--- src/rtl/cbud_pkg.sv ---
// Shared types and helpers for the cbud_mod up/down counter.
// Values are carried as 33-bit words so one helper serves every WIDTH up to 32.
package cbud_pkg;

    localparam logic DIR_UP = 1'b0;
    localparam logic DIR_DN = 1'b1;

    typedef logic [32:0] cbud_word_t;

    function automatic cbud_word_t cbud_clamp(cbud_word_t d, cbud_word_t modulus);
        return (d >= modulus) ? modulus - 33'd1 : d;
    endfunction

    function automatic logic cbud_term(cbud_word_t q, logic dir, cbud_word_t modulus);
        return ((dir == DIR_UP) && (q == modulus - 33'd1)) || ((dir == DIR_DN) && (q == '0));
    endfunction

endpackage

--- src/rtl/cbud_if.sv ---
// Control/data bundle for cbud_mod. CMP and MATCH exist only when CBUD_MATCH_EN is defined.
interface cbud_if
    import cbud_pkg::*;
#(
    parameter int unsigned WIDTH = 8
);
    logic             PS;
    logic             CS;
    logic             LD;
    logic [WIDTH-1:0] D;
    logic             EN;
    logic             CAI;
    logic             DNUP;
    logic             OVFCLR;
    logic [WIDTH-1:0] Q;
    logic             CAO;
    logic             OVF;
`ifdef CBUD_MATCH_EN
    logic [WIDTH-1:0] CMP;
    logic             MATCH;

    modport master (output PS, CS, LD, D, EN, CAI, DNUP, OVFCLR, CMP,
                    input  Q, CAO, OVF, MATCH);
    modport slave  (input  PS, CS, LD, D, EN, CAI, DNUP, OVFCLR, CMP,
                    output Q, CAO, OVF, MATCH);
`else
    modport master (output PS, CS, LD, D, EN, CAI, DNUP, OVFCLR,
                    input  Q, CAO, OVF);
    modport slave  (input  PS, CS, LD, D, EN, CAI, DNUP, OVFCLR,
                    output Q, CAO, OVF);
`endif
endinterface

--- src/rtl/cbud_next.sv ---
// Combinational next-state and terminal-value logic for cbud_mod.
module cbud_next
    import cbud_pkg::*;
#(
    parameter int unsigned     WIDTH    = 8,
    parameter longint unsigned MODULUS  = 64'd1 << WIDTH,
    parameter int unsigned     SATURATE = 0
) (
    input  logic [WIDTH-1:0] q,
    input  logic [WIDTH-1:0] d,
    input  logic             ps,
    input  logic             cs,
    input  logic             ld,
    input  logic             cnt,
    input  logic             dnup,
    output logic [WIDTH-1:0] q_nxt,
    output logic             term
);
    localparam cbud_word_t       MOD_W = cbud_word_t'(MODULUS);
    localparam cbud_word_t       TOP_W = MOD_W - 33'd1;
    localparam logic [WIDTH-1:0] TOP   = TOP_W[WIDTH-1:0];
    localparam logic [WIDTH:0]   ONE   = {{WIDTH{1'b0}}, 1'b1};

    logic [WIDTH:0] step_w;

    always_comb begin
        step_w = (dnup == DIR_DN) ? {1'b0, q} - ONE : {1'b0, q} + ONE;
        term   = cbud_term(cbud_word_t'(q), dnup, MOD_W);
        q_nxt  = q;
        if (ps) begin
            q_nxt = TOP;
        end else if (cs) begin
            q_nxt = '0;
        end else if (ld) begin
            q_nxt = WIDTH'(cbud_clamp(cbud_word_t'(d), MOD_W));
        end else if (cnt && !(term && SATURATE != 0)) begin
            // Borrow out of zero or reaching MODULUS is the wrap point.
            if ((dnup == DIR_DN) && step_w[WIDTH]) begin
                q_nxt = TOP;
            end else if (step_w == MOD_W[WIDTH:0]) begin
                q_nxt = '0;
            end else begin
                q_nxt = step_w[WIDTH-1:0];
            end
        end
    end

endmodule

--- src/rtl/cbud_mod.sv ---
// Cascadable up/down counter with programmable modulus, load, preset/clear and sticky OVF.
// Optional registered compare output MATCH is enabled with the CBUD_MATCH_EN macro.
module cbud_mod
    import cbud_pkg::*;
#(
    parameter int unsigned     WIDTH    = 8,
    parameter longint unsigned MODULUS  = 64'd1 << WIDTH,
    parameter int unsigned     SATURATE = 0
) (
    input logic  CLK,
    input logic  RSTN,
    cbud_if.slave bus
);
    logic [WIDTH-1:0] q_q;
    logic [WIDTH-1:0] q_nxt;
    logic             ovf_q;
    logic             term;
    logic             cnt;
    logic             cao;
    logic             step;

    assign cnt = bus.CAI & bus.EN;

    cbud_next #(
        .WIDTH    (WIDTH),
        .MODULUS  (MODULUS),
        .SATURATE (SATURATE)
    ) u_next (
        .q     (q_q),
        .d     (bus.D),
        .ps    (bus.PS),
        .cs    (bus.CS),
        .ld    (bus.LD),
        .cnt   (cnt),
        .dnup  (bus.DNUP),
        .q_nxt (q_nxt),
        .term  (term)
    );

    // CAO ignores PS/CS/LD; a step event additionally requires none of them.
    assign cao  = cnt & term;
    assign step = cao & ~(bus.PS | bus.CS | bus.LD);

    always_ff @(posedge CLK) begin
        if (!RSTN) begin
            q_q   <= '0;
            ovf_q <= 1'b0;
        end else begin
            q_q <= q_nxt;
            if (step) begin
                ovf_q <= 1'b1;
            end else if (bus.OVFCLR) begin
                ovf_q <= 1'b0;
            end
        end
    end

    assign bus.Q   = q_q;
    assign bus.CAO = cao;
    assign bus.OVF = ovf_q;

`ifdef CBUD_MATCH_EN
    logic match_q;

    always_ff @(posedge CLK) begin
        if (!RSTN) begin
            match_q <= 1'b0;
        end else begin
            match_q <= (q_nxt == bus.CMP);
        end
    end

    assign bus.MATCH = match_q;
`endif

endmodule

--- src/flat_wrapper.sv ---
// flat-port wrapper written by rule: the top's interface ports become plain ports
module cbud_mod_flat import cbud_pkg::*;
#(
    parameter int unsigned     WIDTH    = 8,
    parameter longint unsigned MODULUS  = 64'd1 << WIDTH,
    parameter int unsigned     SATURATE = 0
)
  (CLK, RSTN, bus_PS, bus_CS, bus_LD, bus_D, bus_EN, bus_CAI, bus_DNUP, bus_OVFCLR, bus_Q, bus_CAO, bus_OVF);
  cbud_if #(.WIDTH(WIDTH)) bus_i ();
  input logic CLK;
  input logic RSTN;
  input wire logic [$bits(bus_i.PS)-1:0] bus_PS;
  input wire logic [$bits(bus_i.CS)-1:0] bus_CS;
  input wire logic [$bits(bus_i.LD)-1:0] bus_LD;
  input wire logic [$bits(bus_i.D)-1:0] bus_D;
  input wire logic [$bits(bus_i.EN)-1:0] bus_EN;
  input wire logic [$bits(bus_i.CAI)-1:0] bus_CAI;
  input wire logic [$bits(bus_i.DNUP)-1:0] bus_DNUP;
  input wire logic [$bits(bus_i.OVFCLR)-1:0] bus_OVFCLR;
  output wire logic [$bits(bus_i.Q)-1:0] bus_Q;
  output wire logic [$bits(bus_i.CAO)-1:0] bus_CAO;
  output wire logic [$bits(bus_i.OVF)-1:0] bus_OVF;
  assign bus_i.PS = bus_PS;
  assign bus_i.CS = bus_CS;
  assign bus_i.LD = bus_LD;
  assign bus_i.D = bus_D;
  assign bus_i.EN = bus_EN;
  assign bus_i.CAI = bus_CAI;
  assign bus_i.DNUP = bus_DNUP;
  assign bus_i.OVFCLR = bus_OVFCLR;
  assign bus_Q = bus_i.Q;
  assign bus_CAO = bus_i.CAO;
  assign bus_OVF = bus_i.OVF;
  cbud_mod #(.WIDTH(WIDTH), .MODULUS(MODULUS), .SATURATE(SATURATE)) u_core (.CLK(CLK), .RSTN(RSTN), .bus(bus_i));
endmodule
--- config.mk ---
export PLATFORM = asap7
export DESIGN_NAME = cbud_mod_flat
export DESIGN_NICKNAME = d
export VERILOG_FILES = /design/src/rtl/cbud_pkg.sv /design/src/rtl/cbud_if.sv /design/src/rtl/cbud_next.sv /design/src/rtl/cbud_mod.sv /design/src/flat_wrapper.sv
export SDC_FILE = /design/constraint.sdc
export NUM_CORES = 1
export LEC_CHECK = 0
export BUFFER_PORTS_ARGS = -buffer_cell BUFx2_ASAP7_75t_R
export CAP_MARGIN = 5
export CORE_AREA = 1 1 6 6.2
export CORNER = BC
export DETAILED_ROUTE_END_ITERATION = 8
export DIE_AREA = 0 0 7 7.2
export GPL_ROUTABILITY_DRIVEN = 1
export GPL_TIMING_DRIVEN = 0
export PLACE_DENSITY = 0.82
export SLEW_MARGIN = 10
export SYNTH_ARGS = -nofsm -noshare
export SYNTH_HDL_FRONTEND = slang
export SYNTH_HIERARCHICAL = 1
export SYNTH_MINIMUM_KEEP_SIZE = 0
export SYNTH_SLANG_ARGS = --single-unit
--- constraint.sdc ---
# times in ps, capacitances in fF
create_clock -name CLK -period 371 [get_ports CLK]
set_clock_uncertainty 5 [all_clocks]
set_input_delay 18.55 -clock CLK [delete_from_list [all_inputs] [get_ports CLK]]
set_output_delay 18.55 -clock CLK [all_outputs]
set_load 1 [all_outputs]
== Yosys cells after proc, flatten, opt, wreduce, memory -nomap -nowiden ==
Index checks and enable logic that the tools add are counted.

* Bits in registers: 9
* Bits of input ports: 17
* Logic and storage cells: 29

* $add $sub $neg: 2
* Equal/unequal tests: 2
* Multiplexer cells: 9
* Bitwise gates (word level): 7
* Reduce and logical (&&, ||, !) cells: 7

{| class="wikitable"
|+ Operators with widths
! operator !! number
|-
| $mux 8 || 6
|-
| $add 8x1->9 const B || 1
|-
| $eq 9x9->1 const B || 1
|-
| $mux 9 || 1
|-
| $sub 8x1->9 const B || 1
|-
| $eq 8x8->1 const B || 1
|-
| $logic_not 8->1 || 1
|-
| $reduce_bool 4->1 || 1
|-
| $and 1x1->1 || 3
|-
| $logic_and 1x1->1 || 3
|-
| $mux 1 || 2
|-
| $not 1->1 || 2
|-
| $or 1x1->1 || 2
|-
| $reduce_bool 2->1 || 1
|-
| $logic_or 1x1->1 || 1
|}

== Depth between registers and ports, before layout ==
Gate-level depths: netlist of run 1.

* Depth after elaboration: 9
* Mapped depth: 8
* Gate-level depth less buffers: 8

== By module ==
Netlist of run 1, hierarchy kept.

{| class="wikitable"
|+ By module, submodules not included
! module !! instances !! cells an instance !! area each (sq um)
|-
| cbud_next || 1 || 87 || 8.923
|-
| cbud_mod || 1 || 34 || 4.447
|}

== Worst setup path after synthesis of run 1 ==
OpenSTA, ideal clock, no wires.

* Path type: reg2reg
* From: register u_core.q_q[1] (netlist: u_core/bus.Q[1])
* To: register u_core.q_q[2] (netlist: u_core/bus.Q[2])
* Data arrival time: 195.3 ps
* Data required time: 351.0 ps
* Path slack: 155.7 ps
* Stages on the path, launching flop included: 9
* Period minus slack after synthesis: 215.3 ps
* Path through: DFFHQNx1 INVx1 FAx1 AND2x2 OA21x2 XNOR2x2 AO21x1 AO21x1 AND2x2

* Cells in the longest elaborated chain, start to end: 9

{| class="wikitable"
|+ RTL lines
! what !! line !! RTL
|-
| from (decl) || cbud_mod.sv:14 || <nowiki>logic [WIDTH-1:0] q_q;</nowiki>
|-
| from (signal assigned) || cbud_mod.sv:49 || <nowiki>q_q <= q_nxt;</nowiki>
|-
| $add 8x1->9 or $sub 8x1->9 (tied branches) || cbud_next.sv:27 || <nowiki>step_w = (dnup == DIR_DN) ? {1'b0, q} - ONE : {1'b0, q} + ONE;</nowiki>
|-
| $mux 9 * || cbud_next.sv:27 ||
|-
| $eq 9x9->1 || cbud_next.sv:40 || <nowiki>end else if (step_w == MOD_W[WIDTH:0]) begin</nowiki>
|-
| $mux 8 || cbud_next.sv:40 ||
|-
| $mux 8 * || cbud_next.sv:38 || <nowiki>if ((dnup == DIR_DN) && step_w[WIDTH]) begin</nowiki>
|-
| $mux 8 * || cbud_next.sv:36 || <nowiki>end else if (cnt && !(term && SATURATE != 0)) begin</nowiki>
|-
| $mux 8 * || cbud_next.sv:34 || <nowiki>end else if (ld) begin</nowiki>
|-
| $mux 8 * || cbud_next.sv:32 || <nowiki>end else if (cs) begin</nowiki>
|-
| $mux 8 * || cbud_next.sv:30 || <nowiki>if (ps) begin</nowiki>
|-
| net u_core.q_nxt[2] || cbud_mod.sv:15 || <nowiki>logic [WIDTH-1:0] q_nxt;</nowiki>
|}

Mark *: on every way through the listed nets, which the timed path passes. The rest lies on a longest branch. The select of a mux whose other input is x is not followed.
A chain may end at the register's enable or synchronous reset.

== Final worst setup path of run 1 ==
* From: register u_core.q_q[1] (netlist: u_core/bus.Q[1])
* To: output bus_CAO

* Cells in the longest elaborated chain, start to end: 4

{| class="wikitable"
|+ RTL lines
! what !! line !! RTL
|-
| $eq 8x8->1 or $logic_not 8->1 (tied branches) || cbud_pkg.sv:15 || <nowiki>return ((dir == DIR_UP) && (q == modulus - 33'd1)) || ((dir == DIR_DN) && (q == '0));</nowiki>
|-
| $logic_and 1x1->1 || cbud_pkg.sv:15 ||
|-
| $logic_or 1x1->1 * || cbud_pkg.sv:15 ||
|-
| net u_core.term || cbud_mod.sv:17 || <nowiki>logic term;</nowiki>
|-
| $and 1x1->1 * || cbud_mod.sv:41 || <nowiki>assign cao = cnt & term;</nowiki>
|-
| to (decl) || flat_wrapper.sv:21 || <nowiki>output wire logic [$bits(bus_i.CAO)-1:0] bus_CAO;</nowiki>
|}

Mark *: on every way through the listed nets, which the timed path passes. The rest lies on a longest branch.

==> metrics.cfg, run 1 <==
[worst_hold_path]
hp-start=bus_OVFCLR
hold_depth=3
holdCritPathClass=primary input to register
holdPathEnd=u_core/bus.OVF

[run]
drv_cap=0

[die]
num_rows=18
dieArea_um2=50.40
initial_utilization_pct=55.38
io_pins=27
die_x_um=7
core_area_um2=24.14
die_h_um=7.200

[timing]
period_needed_ps=239.1
maxSlewViolCount=0
hold_violations=0
maxSlewHeadroom_pct=79.26
finalWorstSetupSlack_ps=132.0
tns_ps=0
rsz0062_at_grt=no
setup_violations=0
fin_crit_sh_pct=64.43
worst_slew_pin_slew_ps=66.35
fmax_ghz=4.183

[yosys]
yosys_most_used_dff=DFFHQNx1
synth-xor-area-share_pct=4.907
ys_types=33
ys_seq_elements=9
synthAdderAreaFrac_pct=1.527
synth.avg_cell_area_um2=0.1105
seq_area_frac_synth_pct=19.63
ys_warn_count=34
synth_compound_area_share_pct=28.14
syn_nets=139
syn-instance-count=121
synth-async-reset-ratio_pct=0
syn_area_um2=13.37
synth_simple_gate_area_share_pct=35.22
synth_comb_area_leader=simple AND/OR/NAND/NOR gates

[power_and_ir_drop]
leakage_uw=0.01035
peakVddDrop_mv=3.196
p_total_uw=117.1
power_density_mw_per_mm2=7049

[setup_path]
critPathCaptureType=output port
path_common_cell=OAI21x1
required_ps=347
worstPathMaxFanout=8
cp-start-kind=register
cp_slowest_cell=FAx1
ff2ff_path_depth=8
crit_chain=INVx1 -> FAx1 -> OAI21x1 -> OA21x2 -> NAND2x1 -> OAI21x1 -> AND3x2 -> BUFx2
r2r_start=u_core/bus.Q[1]
rr_endpoint=u_core/bus.Q[2]
cp.arrival_ps=216
crit_type=register to output port
slowest_delay_ps=45
r2r_setup_slack_ps=148

[detailed_routing]
first_pass_iters=3
routed_wl_um=268
vias=1126
wl_m4_um=20
first_iter_violations=36
drcViolationCount=0
wl_m2_um=109
routed_via_density=6.021
wl_m3_um=129
ant_nets=0
wl_per_cell_um=1.433

[clocking]
cts_buffers=3
clk_latency_ps=29
cts_htree_levels=1
cts_tree=done
clock_sinks=9
clkTransAtPathRegs_ps=13
clockRootBuffer=BUFx2
clk_path_buf_depth=2

[placement]
numPortBuffers=25
place_ws_ps=144.9
place_congestion=0.4906
dpl.hpwl_um=219.5

[cells_and_area]
nets=170
antenna_cells=0
seqCellArea_um2=2.624
multi_input_area_um2=9.331
fillers=146
drive_above_1_share_pct=47.02
fin_util_pct=68.78
area_growth_pct=24.21

[global_route]
globalRouteOverflowTotal=0
grtUsageTotal_pct=7.137
grt_pass1_wl_um=472
grt_pass1_vias=1128
grt_max_degree=11

[run_status]
status=completed

-- per-layer routing --
metal  track usage [%]  up-vias  share of wire, %
M1                   -      469                 -
M2               15.70      591                41
M3               14.26       54                48
M4               2.459       12               7.5
M5               2.326        0               3.0
M6                   0        0                 0
M7                   0        -                 0
-- worst max-delay path, delay by kind of cell (launching register included) --
family | cells | cell delay (ps)
DFF | 1 | 36
and+or+nand+nor | 2 | 26
AOI/OAI and AO/OA | 3 | 41
adders and majority gates | 1 | 45
buffers and inverters | 2 | 37
-- cell usage in the layout (no fill, tap or decap), types with 2 or more instances in the layout --
master	n
BUFx2	31
INVx1	20
AND2x2	16
AO21x1	12
DFFHQNx1	9
NOR2x1	8
AND3x1	8
OAI21x1	7
OA21x2	5
OA211x2	4
NAND2x1	3
BUFx6f	2
AND5x1	2
AND4x2	2
NAND3x1	2
OR4x1	2
XNOR2x2	2
-- per-stage QoR --
step	hold slack, ps	std cells	instance area [µm²]
floorplan	25.93	121	13.37
global placement	30.53	182	16.24
detailed placement	30.84	182	16.24
CTS	6.749	187	16.61
global route	6.217	187	16.61
finish	6.680	187	16.61
-- sequential cells by signal, summed over array words and instances, names as in the netlist --
name	cells
u_core/bus.Q	8
u_core/bus.OVF	1
-- synthesized netlist by cell type, types with 2 or more instances --
master / instances / area [µm²]
NAND3x1: 2 / 0.3208
AND4x2: 2 / 0.2333
NAND2x1: 3 / 0.2624
OAI21x1: 7 / 0.8165
NOR2x1: 8 / 0.6998
DFFHQNx1: 9 / 2.624
OA21x2: 5 / 0.5103
AND2x2: 16 / 1.400
AND5x1: 2 / 0.2333
INVx1: 20 / 0.8748
OR4x1: 2 / 0.2041
XNOR2x2: 2 / 0.3208
AO21x1: 12 / 1.050
OA211x2: 4 / 0.4666
AND3x1: 8 / 0.6998
BUFx6f: 2 / 0.2916
-- how the worst max path moves through the flow --
stage,to,slack [ps],startpoint,cells past startpoint
2_1_floorplan,u_core/bus.Q[2],156,u_core/bus.Q[1],8
3_3_place_gp,u_core/bus.Q[2],146,u_core/bus.Q[1],8
3_5_place_dp,u_core/bus.Q[2],145,u_core/bus.Q[1],8
4_1_cts,bus_CAO,132,u_core/bus.Q[1],8
5_1_grt,bus_CAO,122,u_core/bus.Q[1],8
6_report,bus_CAO,132,u_core/bus.Q[1],8
-- what timing repair did --
action,CTS,global route
resized for setup,0,0
hold buffers,1,0
setup buffers,0,0
hold endpoints to repair,6,0
-- cell families (layout without fill, tap and decap cells) --
group,after synthesis,in the layout
AOI/OAI and AO/OA,34,34
and+or+nand+nor,48,48
buffers and inverters,25,55
xor gates and xnor gates,4,4
adders and majority gates,1,1
DFF,9,9
-- power breakdown --
group | switching [µW] | internal, µW
sequential | 0.648 | 38.6
combinational | 25.1 | 24.5
clock | 14.0 | 14.3
-- final cells by class --
class                   count  share of cell area (%)
multi-input cells          87                   56.19
flip-flops and latches      9                   15.80
repair buffers             26                   11.41
well taps                  36                   6.321
inverters                  21                   5.619
plain buffers               4                   2.897
clock buffers               4                   1.756
(Power assumes the default switching activity.)
==> run 2, diff against run 1 <==
--- a/config.mk
+++ b/config.mk
@@ -5,15 +5,16 @@
 export SDC_FILE = /design/constraint.sdc
 export NUM_CORES = 1
 export LEC_CHECK = 0
+export ABC_AREA = 1
 export BUFFER_PORTS_ARGS = -buffer_cell BUFx2_ASAP7_75t_R
 export CAP_MARGIN = 5
-export CORE_AREA = 1 1 6 6.2
+export CORE_AREA = 1 1 6.5 6.7
 export CORNER = BC
 export DETAILED_ROUTE_END_ITERATION = 8
-export DIE_AREA = 0 0 7 7.2
+export DIE_AREA = 0 0 7.5 7.7
 export GPL_ROUTABILITY_DRIVEN = 1
 export GPL_TIMING_DRIVEN = 0
-export PLACE_DENSITY = 0.82
+export PLACE_DENSITY = 0.79
 export SLEW_MARGIN = 10
 export SYNTH_ARGS = -nofsm -noshare
 export SYNTH_HDL_FRONTEND = slang
==> constraint.sdc (replaced) <==
# times in ps, capacitances in fF
create_clock -name CLK -period 245 [get_ports CLK]
set_clock_uncertainty 5 [all_clocks]
set_input_delay 12.25 -clock CLK [delete_from_list [all_inputs] [get_ports CLK]]
set_output_delay 12.25 -clock CLK [all_outputs]
set_load 1 [all_outputs]
==> run 2 against run 1 <==
Final area increased by 24%. Clock-buffer cell count unchanged. Cell count increased by 20%. Sequential power increased by 53%. Critical path depth increased by 3. Register-to-register slack got worse by 140 ps. Largest power group unchanged.
==> metrics.cfg, run 2 <==
[run_status]
status=completed

[die]
core_area_um2=29.45
die_x_um=7.500
num_rows=20
dieArea_um2=57.75
initial_utilization_pct=53.86
die_h_um=7.700
io_pins=27

[timing]
rsz0062_at_grt=yes
hold_violations=0
finalWorstSetupSlack_ps=3.082
fmax_ghz=4.134
maxSlewHeadroom_pct=81.46
maxSlewViolCount=0
fin_crit_sh_pct=98.74
period_needed_ps=241.9
setup_violations=0
worst_slew_pin_slew_ps=59.32

[global_route]
grt_pass1_wl_um=505
grt_pass1_vias=1224
grt_busiest_layer=M3
globalRouteOverflowTotal=0
use_m2_pct=12.42
grt_max_degree=11
grtUsageTotal_pct=6.539
globalRoutem3Util_pct=14.58
m4_usage_pct=2.120

[yosys]
yosysTopAreaCell=DFFHQNx1
synth-async-reset-ratio_pct=0
yosysMostFrequentCell=INVx1
syn-instance-count=139
yosysTopAreaCellShare_pct=16.54
yosys_most_used_dff=DFFHQNx1
synth.area.top_cells=DFFHQNx1 17%, OAI21x1 10%, XOR2x2 9.1%, INVx1 6.9%, NAND2x1 6.6%
ys_seq_elements=9
syn_area_um2=15.86
syn_nets=157
synth.avg_cell_area_um2=0.1141
synth_top_cells_by_count=25 x INVx1, 14 x OAI21x1, 12 x NAND2x1, 11 x AND2x2
seq_area_frac_synth_pct=16.54
ys_warn_count=34
ys_types=28

[cells_and_area]
area_growth_pct=29.69
multi_input_area_um2=11.26
fin_cells=224
largest_reg_flops=8
final_common_cell=BUFx2
layout_common_cells=32 x BUFx2, 21 x INVx1, 16 x BUFx3
fillers=173
antenna_cells=0
finalInstanceArea_um2=20.57
drive_above_1_share_pct=52.72
nets=203
seqCellArea_um2=2.624

[clocking]
clkTransAtPathRegs_ps=13
cts_buffers=3
cts_htree_levels=1
clk_path_buf_depth=2
clockRootBuffer=BUFx2
cts_tree=done
clk_latency_ps=28
clock_sinks=9

[worst_hold_path]
holdPathEnd=u_core/bus.Q[6]
holdCritPathClass=primary input to register
hold_depth=2
hp-start=RSTN

[placement]
numPortBuffers=26
place_congestion=0.4972
dpl.hpwl_um=252.7
post-place-cells=205
place_ws_ps=0.9469
dpl_cell_area_um2=18.92

[setup_path]
r2r_start=u_core/bus.Q[2]
r2r_setup_slack_ps=8
critPathCaptureType=output port
required_ps=228
worstPathMaxFanout=2
cp.arrival_ps=225
crit_type=register to output port
cp-start-kind=register
rr_endpoint=u_core/bus.OVF
ff2ff_path_depth=14

[detailed_routing]
first_pass_iters=2
wl_m4_um=25
wl_m3_um=156
drcViolationCount=0
ant_nets=0
routed_wl_um=304
first_iter_violations=12
routed_via_density=5.696
wl_m2_um=108
vias=1276
wl_per_cell_um=1.357

[power_and_ir_drop]
power_density_mw_per_mm2=10840
p_total_uw=223.0
leakage_uw=0.01306
peakVddDrop_mv=4.391

[run]
drv_cap=0

-- run 2: cell count changes in the layout (fill, tap and decap cells not counted), sizes merged, moves of 3 or more --
cell and delta:
BUF +17, NAND2 +11, AND3 -9, AOI21 +7
OAI21 +7, XOR2 +7, AND2 -6, INV +5
OA21 +4, OA211 -3, XNOR2 +3
-- run 2: worst max-delay path by stage --
stage / to / start / cells after the start / slack (ps)
after detailed placement: u_core/bus.OVF / u_core/bus.Q[1] / 12 / 0.9
after floorplan: u_core/bus.OVF / u_core/bus.Q[1] / 12 / 10
final: bus_CAO / u_core/bus.Q[2] / 11 / 3
after CTS: bus_CAO / u_core/bus.Q[3] / 11 / 0.2
after global placement: u_core/bus.OVF / u_core/bus.Q[1] / 12 / 5
after global routing: bus_CAO / u_core/bus.Q[3] / 11 / -3
-- run 2: metrics by stage --
step	utilization (%)	TNS (ps)	hold slack, ps
after floorplan	-	0	6.964
after global placement	64.26	0	27.37
after detailed placement	64.26	0	27.45
after CTS	67.92	0	0.8240
after global routing	69.85	-2.897	1.174
final	69.85	0	1.126
-- run 2: layout make-up --
cell class / instances / area share, %
multi-input combinational: 98 / 54.71
timing repair buffer: 41 / 15.52
sequential: 9 / 12.76
inverter: 26 / 6.166
tap: 40 / 5.670
buffer: 6 / 3.756
clock buffer: 4 / 1.417
-- run 2: kinds of logic after synthesis --
family	share of synthesized area (%)
buffers and inverters	12.50
and+or+nand+nor	26.38
DFF	16.54
AOI/OAI and AO/OA	29.14
adders and majority gates	1.287
xor gates and xnor gates	14.15
-- run 2: power breakdown --
| group | total, µW | switching (µW) | internal (µW) |
|---|---|---|---|
| sequential | 60.0 | 1.45 | 58.5 |
| clock | 41.0 | 19.4 | 21.6 |
| combinational | 122 | 59.0 | 63.1 |
-- run 2: repair_timing --
action / 4_1_cts / 5_1_grt
setup endpoints to repair: 1 / 1
hold endpoints to repair: 1 / 0
setup buffers: 7 / 6
resized for setup: 2 / 3
pin swaps: 2 / 6
hold buffers: 2 / 0
-- run 2: metal layers --
layer	part of all wire, %	vias up
M1	-	524
M2	36	664
M3	51	71
M4	8.2	17
M5	4.6	0
M6	0	0
M7	0	-
-- run 2: critical path, cell delays in order (launching register included) --
cell and delay (ps):
DFFHQNx1 37, INVx1 8, BUFx3 14, XOR2x2 20, NAND3x1 17, OAI21x1 12
AND2x2 17, OR4x1 29, OAI21x1 12, INVx6 7, NOR2x2 8, BUFx3 13
==> run 3, diff against run 2 <==
==> constraint.sdc (replaced) <==
# times in ps, capacitances in fF
create_clock -name CLK -period 245 [get_ports CLK]
set_clock_uncertainty 5 [all_clocks]
set_input_delay 36.75 -clock CLK [delete_from_list [all_inputs] [get_ports CLK]]
set_output_delay 36.75 -clock CLK [all_outputs]
set_load 1 [all_outputs]
==> run 3 against run 2 <==
The run now ends with negative setup slack unresolved. Die area did not move. Worst setup slack got worse by 23 ps. Largest power group unchanged. Via count fell by 1.3%. Worst hold slack improved by 20 ps.
==> metrics.cfg, run 3 (synthesis results as in run 2) <==
[setup_path]
cp_top_family=simple AND/OR/NAND/NOR gates
cp-start-kind=primary input
crit_buf_inv=5
critPathCaptureType=output port
path_common_cell=OAI21x1
cp_slowest_cell=OR4x1
crit_chain=BUFx2 -> BUFx6f -> BUFx12f -> XOR2x2 -> NAND3x1 -> OAI21x1 -> AND2x2 -> OR4x1 -> OAI21x1 -> INVx6 -> NOR2x2 -> BUFx3
required_ps=203
cp.arrival_ps=223
worstPathMaxFanout=10
crit_type=primary input to output port
slowest_delay_ps=26

[timing]
rsz0062_at_grt=yes
tns_ps=-19.91
whs_ps=20.84
hold_violations=0
worst_slew_pin_slew_ps=58.77
fmax_ghz=3.775
maxSlewViolCount=0
fin_crit_sh_pct=108.1
setup_violations=1
finalWorstSetupSlack_ps=-19.91
maxSlewHeadroom_pct=81.63
period_needed_ps=264.9

[clocking]
clkTransAtPathRegs_ps=13
cts_htree_levels=1
cts_buffers=3
clk_latency_ps=28
ctsHoldBuffers=0
cts_tree=done
clock_sinks=9
clk_path_buf_depth=2
clockRootBuffer=BUFx2

[placement]
place_congestion=0.4972
numPortBuffers=26
post-place-cells=205
dpl.hpwl_um=252.7

[power_and_ir_drop]
p_total_uw=223.5
leakage_uw=0.01302
peakVddDrop_mv=4.405
power_density_mw_per_mm2=10890

[detailed_routing]
ant_nets=0
first_iter_violations=10
vias=1260
routed_wl_um=304
routed_via_density=5.650
wl_per_cell_um=1.363
first_pass_iters=2
drcViolationCount=0

[die]
core_area_um2=29.45
die_h_um=7.700
dieArea_um2=57.75
io_pins=27
num_rows=20
die_x_um=7.500
initial_utilization_pct=53.86

[cells_and_area]
final_common_cell=BUFx2
layout_common_cells=30 x BUFx2, 21 x INVx1, 17 x BUFx3
drive_above_1_share_pct=52.46
area_growth_pct=29.32
largest_reg_flops=8
fin_cells=223
nets=202
fillers=177
antenna_cells=0
fin_util_pct=69.65

[run_status]
status=finished, violations left
violations=negative setup slack

[global_route]
grt_pass1_vias=1235
grt_max_degree=11
grt_pass1_wl_um=503
grtUsageTotal_pct=6.526
globalRouteOverflowTotal=0

[run]
drv_cap=0

[worst_hold_path]
holdCritPathClass=primary input to register

[run 3: cell count changes in the layout (fill, tap and decap cells not counted)]
cell | previous run | this run
BUFx3 | 16 | 17
BUFx2 | 32 | 30
[run 3: per-stage QoR]
| step | area, µm² | setup slack, ps |
|---|---|---|
| floorplan | 15.86 | 3.265 |
| global placement | 18.92 | -19.57 |
| detailed placement | 18.92 | -22.47 |
| CTS | 20.15 | -20.59 |
| global route | 20.51 | -24.83 |
| finish | 20.51 | -19.91 |
[run 3: path summary, 6_finish.rpt]
| path | from | to | slack, ps | cells past startpoint |
|---|---|---|---|---|
| setup / recovery | bus_DNUP | bus_CAO | -20 | 12 |
| hold / removal | bus_OVFCLR | u_core/bus.OVF | 21 | 3 |
| setup reg to reg | u_core/bus.Q[2] | u_core/bus.OVF | 23 | 13 |
| hold reg to reg | u_core/bus.OVF | u_core/bus.OVF | 44 | 2 |
[run 3: layout make-up]
type | instances | area [µm²] | area share [%]
flip-flops and latches | 9 | 2.624 | 12.79
plain buffers | 6 | 0.7727 | 3.767
clock buffers | 4 | 0.2916 | 1.421
repair buffers | 40 | 3.135 | 15.28
well taps | 40 | 1.166 | 5.686
inverters | 26 | 1.268 | 6.183
multi-input cells | 98 | 11.26 | 54.87
[run 3: routing by layer]
layer  global-route usage, %  vias to the layer above  wire [µm]
M1                         -                      521          -
M2                     12.17                      664        106
M3                     14.74                       60        159
M4                     2.120                       15         25
M5                     2.444                        0         13
M6                         0                        0          0
M7                         0                        -          0
[run 3: worst reg2reg max path, stage delays in order (launching register included)]
cell	delay, ps
DFFHQNx1	37
INVx1	8
BUFx3	14
XOR2x2	21
NAND3x1	17
OAI21x1	13
AND2x2	18
OR4x1	26
OAI21x1	12
INVx6	7
NOR2x2	8
BUFx3	14
NAND2x2	6
AOI21x1	8
[run 3: where the power goes]
| part | internal (µW) | total [µW] | switching [µW] |
|---|---|---|---|
| Sequential | 58.5 | 60.0 | 1.44 |
| Combinational | 63.4 | 122 | 59.0 |
| Clock | 21.6 | 41.1 | 19.5 |
| Total | 144 | 223 | 79.9 |
[run 3: what timing repair did]
action	CTS	global route
setup endpoints to repair	1	1
setup buffers	10	4
pin swaps	5	5
resized for setup	4	1
